### src/rtl/c17v3_pipe_bist.sv
// rtl/c17v3_pipe_bist.sv - WIDTH-lane 3-stage pipelined C17V3 core with LFSR/MISR self-test
module c17v3_pipe_bist #(
  parameter int          WIDTH      = 4,
  parameter int          N_PATTERNS = 64,
  parameter logic [31:0] LFSR_SEED  = 32'hACE1_0001
) (
  input  logic             clk,
  input  logic             rst,
  input  logic             in_valid,
  output logic             in_ready,
  input  logic [WIDTH-1:0] g1,
  input  logic [WIDTH-1:0] g2,
  input  logic [WIDTH-1:0] g3,
  input  logic [WIDTH-1:0] g4,
  input  logic [WIDTH-1:0] g5,
  output logic             out_valid,
  output logic [WIDTH-1:0] g6,
  output logic [WIDTH-1:0] g7,
  input  logic             bist_start,
  input  logic [15:0]      sig_golden,
  output logic             bist_busy,
  output logic             bist_done,
  output logic             bist_pass,
  output logic [15:0]      misr_sig
);

  localparam int DW  = 2 * WIDTH;
  localparam int NCH = (DW + 15) / 16;

  typedef enum logic [1:0] {IDLE, RUN, FLUSH, DONE} state_t;

  state_t      state, state_d;
  logic        start_run, inject, cnt_clr;
  logic [31:0] cnt;
  logic [31:0] lfsr;
  logic [15:0] misr, misr_d, fold;
  logic [16*NCH-1:0] padded;

  logic [WIDTH-1:0] a1, a2, a3, a4, a5;
  logic             s1_in_valid;

  logic             s1_valid, s1_tag, s2_valid, s2_tag, s3_valid, s3_tag;
  logic [WIDTH-1:0] s1_w1, s1_w2, s1_g3, s1_g4;
  logic [WIDTH-1:0] s2_w2, s2_w3, s2_w4;
  logic [WIDTH-1:0] s3_g6, s3_g7;

  always_ff @(posedge clk or posedge rst) begin
    if (rst) state <= IDLE;
    else     state <= state_d;
  end

  always_comb begin
    state_d   = state;
    start_run = 1'b0;
    inject    = 1'b0;
    cnt_clr   = 1'b0;
    case (state)
      IDLE, DONE: begin
        if (bist_start) begin
          state_d   = RUN;
          start_run = 1'b1;
        end
      end
      RUN: begin
        inject = 1'b1;
        if (cnt == 32'(N_PATTERNS - 1)) begin
          state_d = FLUSH;
          cnt_clr = 1'b1;
        end
      end
      FLUSH: begin
        if (cnt == 32'd2) state_d = DONE;
      end
      default: state_d = IDLE;
    endcase
  end

  assign in_ready  = ((state == IDLE) || (state == DONE)) && !bist_start;
  assign bist_busy = (state == RUN) || (state == FLUSH);
  assign bist_done = (state == DONE);
  assign bist_pass = (state == DONE) && (misr == sig_golden);
  assign misr_sig  = misr;
  assign out_valid = s3_valid & ~s3_tag;

  // Pattern count in RUN, drain count in FLUSH.
  always_ff @(posedge clk or posedge rst) begin
    if (rst)                                    cnt <= '0;
    else if (start_run || cnt_clr)              cnt <= '0;
    else if ((state == RUN) || (state == FLUSH)) cnt <= cnt + 32'd1;
  end

  always_ff @(posedge clk or posedge rst) begin
    if (rst)            lfsr <= LFSR_SEED;
    else if (start_run) lfsr <= LFSR_SEED;
    else if (inject)    lfsr <= {lfsr[30:0], lfsr[31] ^ lfsr[21] ^ lfsr[1] ^ lfsr[0]};
  end

  always_comb begin
    for (int i = 0; i < WIDTH; i++) begin
      a1[i] = inject ? lfsr[5*i+0] : g1[i];
      a2[i] = inject ? lfsr[5*i+1] : g2[i];
      a3[i] = inject ? lfsr[5*i+2] : g3[i];
      a4[i] = inject ? lfsr[5*i+3] : g4[i];
      a5[i] = inject ? lfsr[5*i+4] : g5[i];
    end
  end

  assign s1_in_valid = inject | (in_valid & in_ready);

  always_ff @(posedge clk or posedge rst) begin
    if (rst) begin
      s1_valid <= 1'b0; s1_tag <= 1'b0;
      s2_valid <= 1'b0; s2_tag <= 1'b0;
      s3_valid <= 1'b0; s3_tag <= 1'b0;
      s1_w1 <= '0; s1_w2 <= '0; s1_g3 <= '0; s1_g4 <= '0;
      s2_w2 <= '0; s2_w3 <= '0; s2_w4 <= '0;
      s3_g6 <= '0; s3_g7 <= '0;
      g6    <= '0; g7    <= '0;
    end else begin
      s1_valid <= s1_in_valid;
      s1_tag   <= inject;
      s1_w1    <= ~(a5 & a2);
      s1_w2    <= ~(a5 & a1);
      s1_g3    <= a3;
      s1_g4    <= a4;
      s2_valid <= s1_valid;
      s2_tag   <= s1_tag;
      s2_w2    <= s1_w2;
      s2_w3    <= ~(s1_w1 & s1_g4);
      s2_w4    <= ~(s1_w1 & s1_g3);
      s3_valid <= s2_valid;
      s3_tag   <= s2_tag;
      s3_g6    <= ~(s2_w2 & s2_w3);
      s3_g7    <= ~(s2_w4 & s2_w3);
      // Visible results only track normal samples so they hold across BIST.
      if (s2_valid && !s2_tag) begin
        g6 <= ~(s2_w2 & s2_w3);
        g7 <= ~(s2_w4 & s2_w3);
      end
    end
  end

  always_comb begin
    padded         = '0;
    padded[DW-1:0] = {s3_g7, s3_g6};
    fold           = '0;
    for (int c = 0; c < NCH; c++) fold = fold ^ padded[16*c +: 16];
    misr_d = {misr[14:0], 1'b0} ^ (misr[15] ? 16'h1021 : 16'h0000) ^ fold;
  end

  always_ff @(posedge clk or posedge rst) begin
    if (rst)                       misr <= '0;
    else if (start_run)            misr <= '0;
    else if (s3_valid && s3_tag)   misr <= misr_d;
  end

endmodule

### config.mk
export PLATFORM = asap7
export DESIGN_NAME = c17v3_pipe_bist
export DESIGN_NICKNAME = d
export VERILOG_FILES = /design/src/rtl/c17v3_pipe_bist.sv
export SDC_FILE = /design/constraint.sdc
export NUM_CORES = 1
export LEC_CHECK = 0
export ABC_AREA = 0
export BUFFER_PORTS_ARGS = -buffer_cell BUFx2_ASAP7_75t_R
export CORE_ASPECT_RATIO = 1.1
export CORE_UTILIZATION = 59
export CORNER = TC
export DETAILED_ROUTE_END_ITERATION = 8
export PLACE_DENSITY = 0.79
export REMOVE_ABC_BUFFERS = 1
export SLEW_MARGIN = 20
export SYNTH_ARGS = -nofsm -noshare
export SYNTH_HDL_FRONTEND = slang
export SYNTH_SLANG_ARGS = --single-unit
### constraint.sdc
# times in ps, capacitances in fF
create_clock -name clk -period 650 [get_ports clk]
set_input_delay 97.5 -clock clk [delete_from_list [all_inputs] [get_ports clk]]
set_output_delay 97.5 -clock clk [all_outputs]
set_load 1 [all_outputs]
Word level (Yosys, flattened, before mapping):

Cells that the tools add are included.

* input port bits: 40
* register bits after elaboration: 132
* word-level logic and storage cells: 103
* output and inout bits: 29

* multiplexer cells: 36
* add/sub/neg operators: 1
* eq/ne operators: 9
* bitwise operators: 21
* reductions and logical operators: 15

Operator list (count)
* 32-bit two-way mux: 4
* 32-bit by 1-bit adder with 32-bit output (second input constant): 1
* 32-bit by 2-bit == test with 1-bit output (second input constant): 1
* 32-bit by 6-bit == test with 1-bit output (second input constant): 1
* 16-bit two-way mux: 2
* 1-bit two-way mux: 25
* 4-bit AND: 6
* 4-bit NOT: 6
* 16-bit == test: 1
* 16-bit by 13-bit bitwise XOR with 16-bit output: 1
* 16-bit by 8-bit bitwise XOR with 16-bit output: 1
* 13-bit two-way mux: 1
* 2-bit two-way mux: 3
* 2-bit inequality test (second input constant): 3
* 2-bit one-hot mux with 3 select lines: 1
* 2-bit nonzero test: 3
* 2-bit == test (second input constant): 2
* 1-bit logical AND: 4
* 1-bit logical OR: 3
* 3-bit AND reduction: 1
* 1-bit bitwise XOR: 3
* 1-bit AND: 2
* 2-bit by 1-bit == test with 1-bit output (second input constant): 1
* 1-bit logical NOT: 2
* 4 further kinds: 4

Logic depth before layout (Yosys ltp):

* word-level depth: 5
* mapped depth: 8
* mapped depth without buffers: 5

Worst setup path after synthesis:

No wires, ideal clock.

* path type: input-to-output
* start point: input sig_golden[4]
* end point: output bist_pass
* cell stages on the path: 4
* arrival time: 233.6 ps
* buffers on the path: 0
* setup slack: 319.0 ps
* cell sequence: XOR2x2 AND4x1 AND5x1 AND5x1

* cells in the longest elaborated chain, start to end: 2

Ends and longest elaborated chain
* from (decl): RTL line 20 `input logic [15:0] sig_golden,`
* 16-bit == test: RTL line 81 `assign bist_pass = (state == DONE) && (misr == sig_golden);`
* 1-bit logical AND: RTL line 81
* to (decl): RTL line 23 `output logic bist_pass,`

No other way between the ends.

Worst setup path in the final report:

* start point: register misr[15] (netlist: misr_sig[15])
* end point: output bist_pass

* cells in the longest elaborated chain, start to end: 2

Ends and longest elaborated chain
* from (decl): RTL line 36 `logic [15:0] misr, misr_d, fold;`
* from (signal assigned): RTL line 154 `else if (s3_valid && s3_tag) misr <= misr_d;`
* 16-bit == test: RTL line 81
* 1-bit logical AND: RTL line 81

No other way between the ends.

==> results_dict.tcl <==
set metrics [dict create \
    clk_path_buf_depth 2 \
    worst_pin_slew_ps 219.9 \
    synth_top_area_cell "DFFASRHQNx1" \
    rsz0062_at_grt "no" \
    hold_start "g3[1]" \
    die_w_um 13.73 \
    root_buffer "BUFx4" \
    synth_ff_type "DFFASRHQNx1" \
    synth_cell_type_count 28 \
    viasPerCell 6.698 \
    cp_slowest_cell "DFFASRHQNx1" \
    drcViolationCount 0 \
    htree_levels 4 \
    cts_tree "done" \
    wl_per_cell_um 1.760 \
    grt_max_degree 65 \
    drv_slew 0 \
    portBuffers 68 \
    ctsResizeCount 0 \
    yosysSeqAreaShare_pct 56.04 \
    coreArea_um2 148.0 \
    ys_ff_latch 132 \
    finalClockSkew_ps 7.542 \
    holdPathEnd "s1_g3[1]" \
    synth_area_um2 89.29 \
    layout.cells.non_filler 834 \
    antenna_left 0 \
    numCtsBuffers 17 \
    wl_mm 1.468 \
    r2r_cells 6 \
    fin_crit_sh_pct 68.92 \
    setup_viol_count_final 0 \
    worst-path-buf-inv 1 \
    pin_count 69 \
    area_delta_synth_final_pct 19.68 \
    clk_latency_ps 85 \
    cpPeakStageDelay_ps 88 \
    yosys-top-cells-count "132 x DFFASRHQNx1, 45 x OR3x1, 41 x INVx1" \
    grt_first_pass_wirelength_mm 2.411 \
    r2r_start "state[1]" \
    grt_pass1_vias 5209 \
    start_kind "register" \
    vias 5586 \
    diodes 0 \
    place_hpwl_mm 1.038 \
    hold_viol 0 \
    grt_usage_pct 8.939 \
    period_needed_ps 448.0 \
    whs_path_depth 2 \
    setup-tns-final_ps 0 \
    avgSynthCellArea_um2 0.1685 \
    final_net_count 767 \
    die_h_um 14.90 \
    status "finished clean" \
    drive_above_1_share_pct 28.92 \
    synth_top_area_share_pct 56.04 \
    crit_type "register to output port" \
    placementRows 47 \
    hp-class "input pin to register" \
    timing.fmax_mhz 2232 \
    r2r_end "cnt[30]" \
    placed_cells 800 \
    start_util_pct 60.32 \
    grt_overflow 0 \
    synthCells 530 \
    drt_pass1_iterations 4 \
    end_kind "output port" \
    cp_max_fo 6 \
    post-cts-setup-buffer-count 0 \
    cp_top_family "simple AND/OR/NAND/NOR gates" \
    p_per_area_mw_per_mm2 9711 \
    slew-limit-headroom_pct 31.28 \
    async_flop_share_pct 100.0 \
    cts.sinks 132 \
    synth_most_common_cell "DFFASRHQNx1" \
    required_ps 553 \
    hold_buffers 0 \
    synth_area_leaders "DFFASRHQNx1 56%, XOR2x2 4.7%, OR3x1 4.4%, OAI21x1 3.8%, OAI22x1 3.8%" \
    path_cells "XOR2x2 > AND4x1 > AND5x1 > AND5x1 > BUFx2" \
    cpMostUsedCell "AND5x1" \
    leakagePower_nw 70.93 \
    place_congestion 0.5782 \
    drv_cap 0 \
    cts.clk_slew.worst_paths_ps 16 \
    max-vdd-ir-drop_mv 2.706 \
    drtIter0Drc 133 \
    worstPathArrival_ps 350 \
    die_area_um2 204.6 \
    reg2reg_slack_ps 281 \
    ys_warn_count 1 \
]
worst max path at each step:
stage / from / to / slack [ps] / cells after the start
after floorplan: state[0] / cnt[28] / -100 / 5
after global placement: state[1] / cnt[30] / 268 / 4
after detailed placement: state[1] / cnt[30] / 259 / 4
after CTS: misr_sig[15] / bist_pass / 204 / 5
after global routing: misr_sig[15] / bist_pass / 194 / 5
final: misr_sig[15] / bist_pass / 202 / 5
layer usage:
metal / up-vias / global-route usage [%] / routed length (µm)
M5: 0 / 2.759 / 39
M6: 0 / 0 / 0
M1: 2078 / - / -
M3: 347 / 18.02 / 761
M7: - / 0 / 0
M4: 52 / 3.051 / 125
M2: 3109 / 20.21 / 542
metrics by stage:
stage | cell area, µm² | hold WS, ps | worst slack, ps | total power, W | utilization, %
after floorplan | 92.85 | 46.63 | -100.3 | 0.0007321 | -
after global placement | 100.9 | 46.83 | 267.8 | 0.0007861 | 68.18
after detailed placement | 100.9 | 47.37 | 259.3 | 0.0007956 | 68.18
after CTS | 106.6 | 32.04 | 203.6 | 0.001038 | 72.00
after global routing | 106.9 | 28.28 | 194.3 | 0.001070 | 72.19
final | 106.9 | 32.67 | 202.0 | 0.001038 | 72.19
placed cells by master, fill, tap and decap left out, types with 6 or more instances in the layout:
cell type	count
DFFASRHQNx1	132
TIEHIx1	132
BUFx2	68
OR3x1	45
INVx1	40
NAND2x1	33
AO21x1	29
OAI21x1	29
XOR2x2	26
OAI22x1	23
OR2x2	20
OA21x2	20
BUFx10	19
AND2x2	15
OR4x1	15
XNOR2x2	14
AND3x1	14
NOR2x1	11
AND4x1	11
OR5x1	6
OA211x2	6
registers in the layout, summed over array words and instances, names as in the netlist:
name,cells
s3_g7,4
s1_w2,4
cnt,32
s2_valid,1
s1_tag,1
s2_w3,4
state,2
s3_tag,1
s2_tag,1
s1_w1,4
s3_valid,1
s1_g4,4
misr_sig,16
s1_g3,4
g7,4
g6,4
lfsr,32
s2_w4,4
s1_valid,1
s2_w2,4
s3_g6,4
kinds of logic after synthesis:
group / after synthesis / synth area share [%]
simple gates: 178 / 18.32
flops: 132 / 56.04
compound gates: 111 / 13.96
buf+inv: 68 / 4.442
xor+xnor: 40 / 7.185
other cells: 1 / 0.04899
final cells by class:
class,instances,area (µm²)
clock buffer,21,4.155
clock inverter,11,1.487
fill,714,41.16
inverter,41,1.823
multi-input combinational,329,35.24
sequential,132,50.04
tap,94,2.741
tie,132,5.774
timing repair buffer,74,5.599
report_power, final:
part | total [W] | leakage [nW] | switching (W) | internal [W]
combinational | 0.000349 | 40.5 | 0.000156 | 0.000193
sequential | 0.000443 | 22.9 | 0.0000837 | 0.000359
clock | 0.000246 | 7.50 | 0.000104 | 0.000141
total | 0.00104 | 70.9 | 0.000344 | 0.000693
No activity file was read; power rests on OpenSTA's default activity.
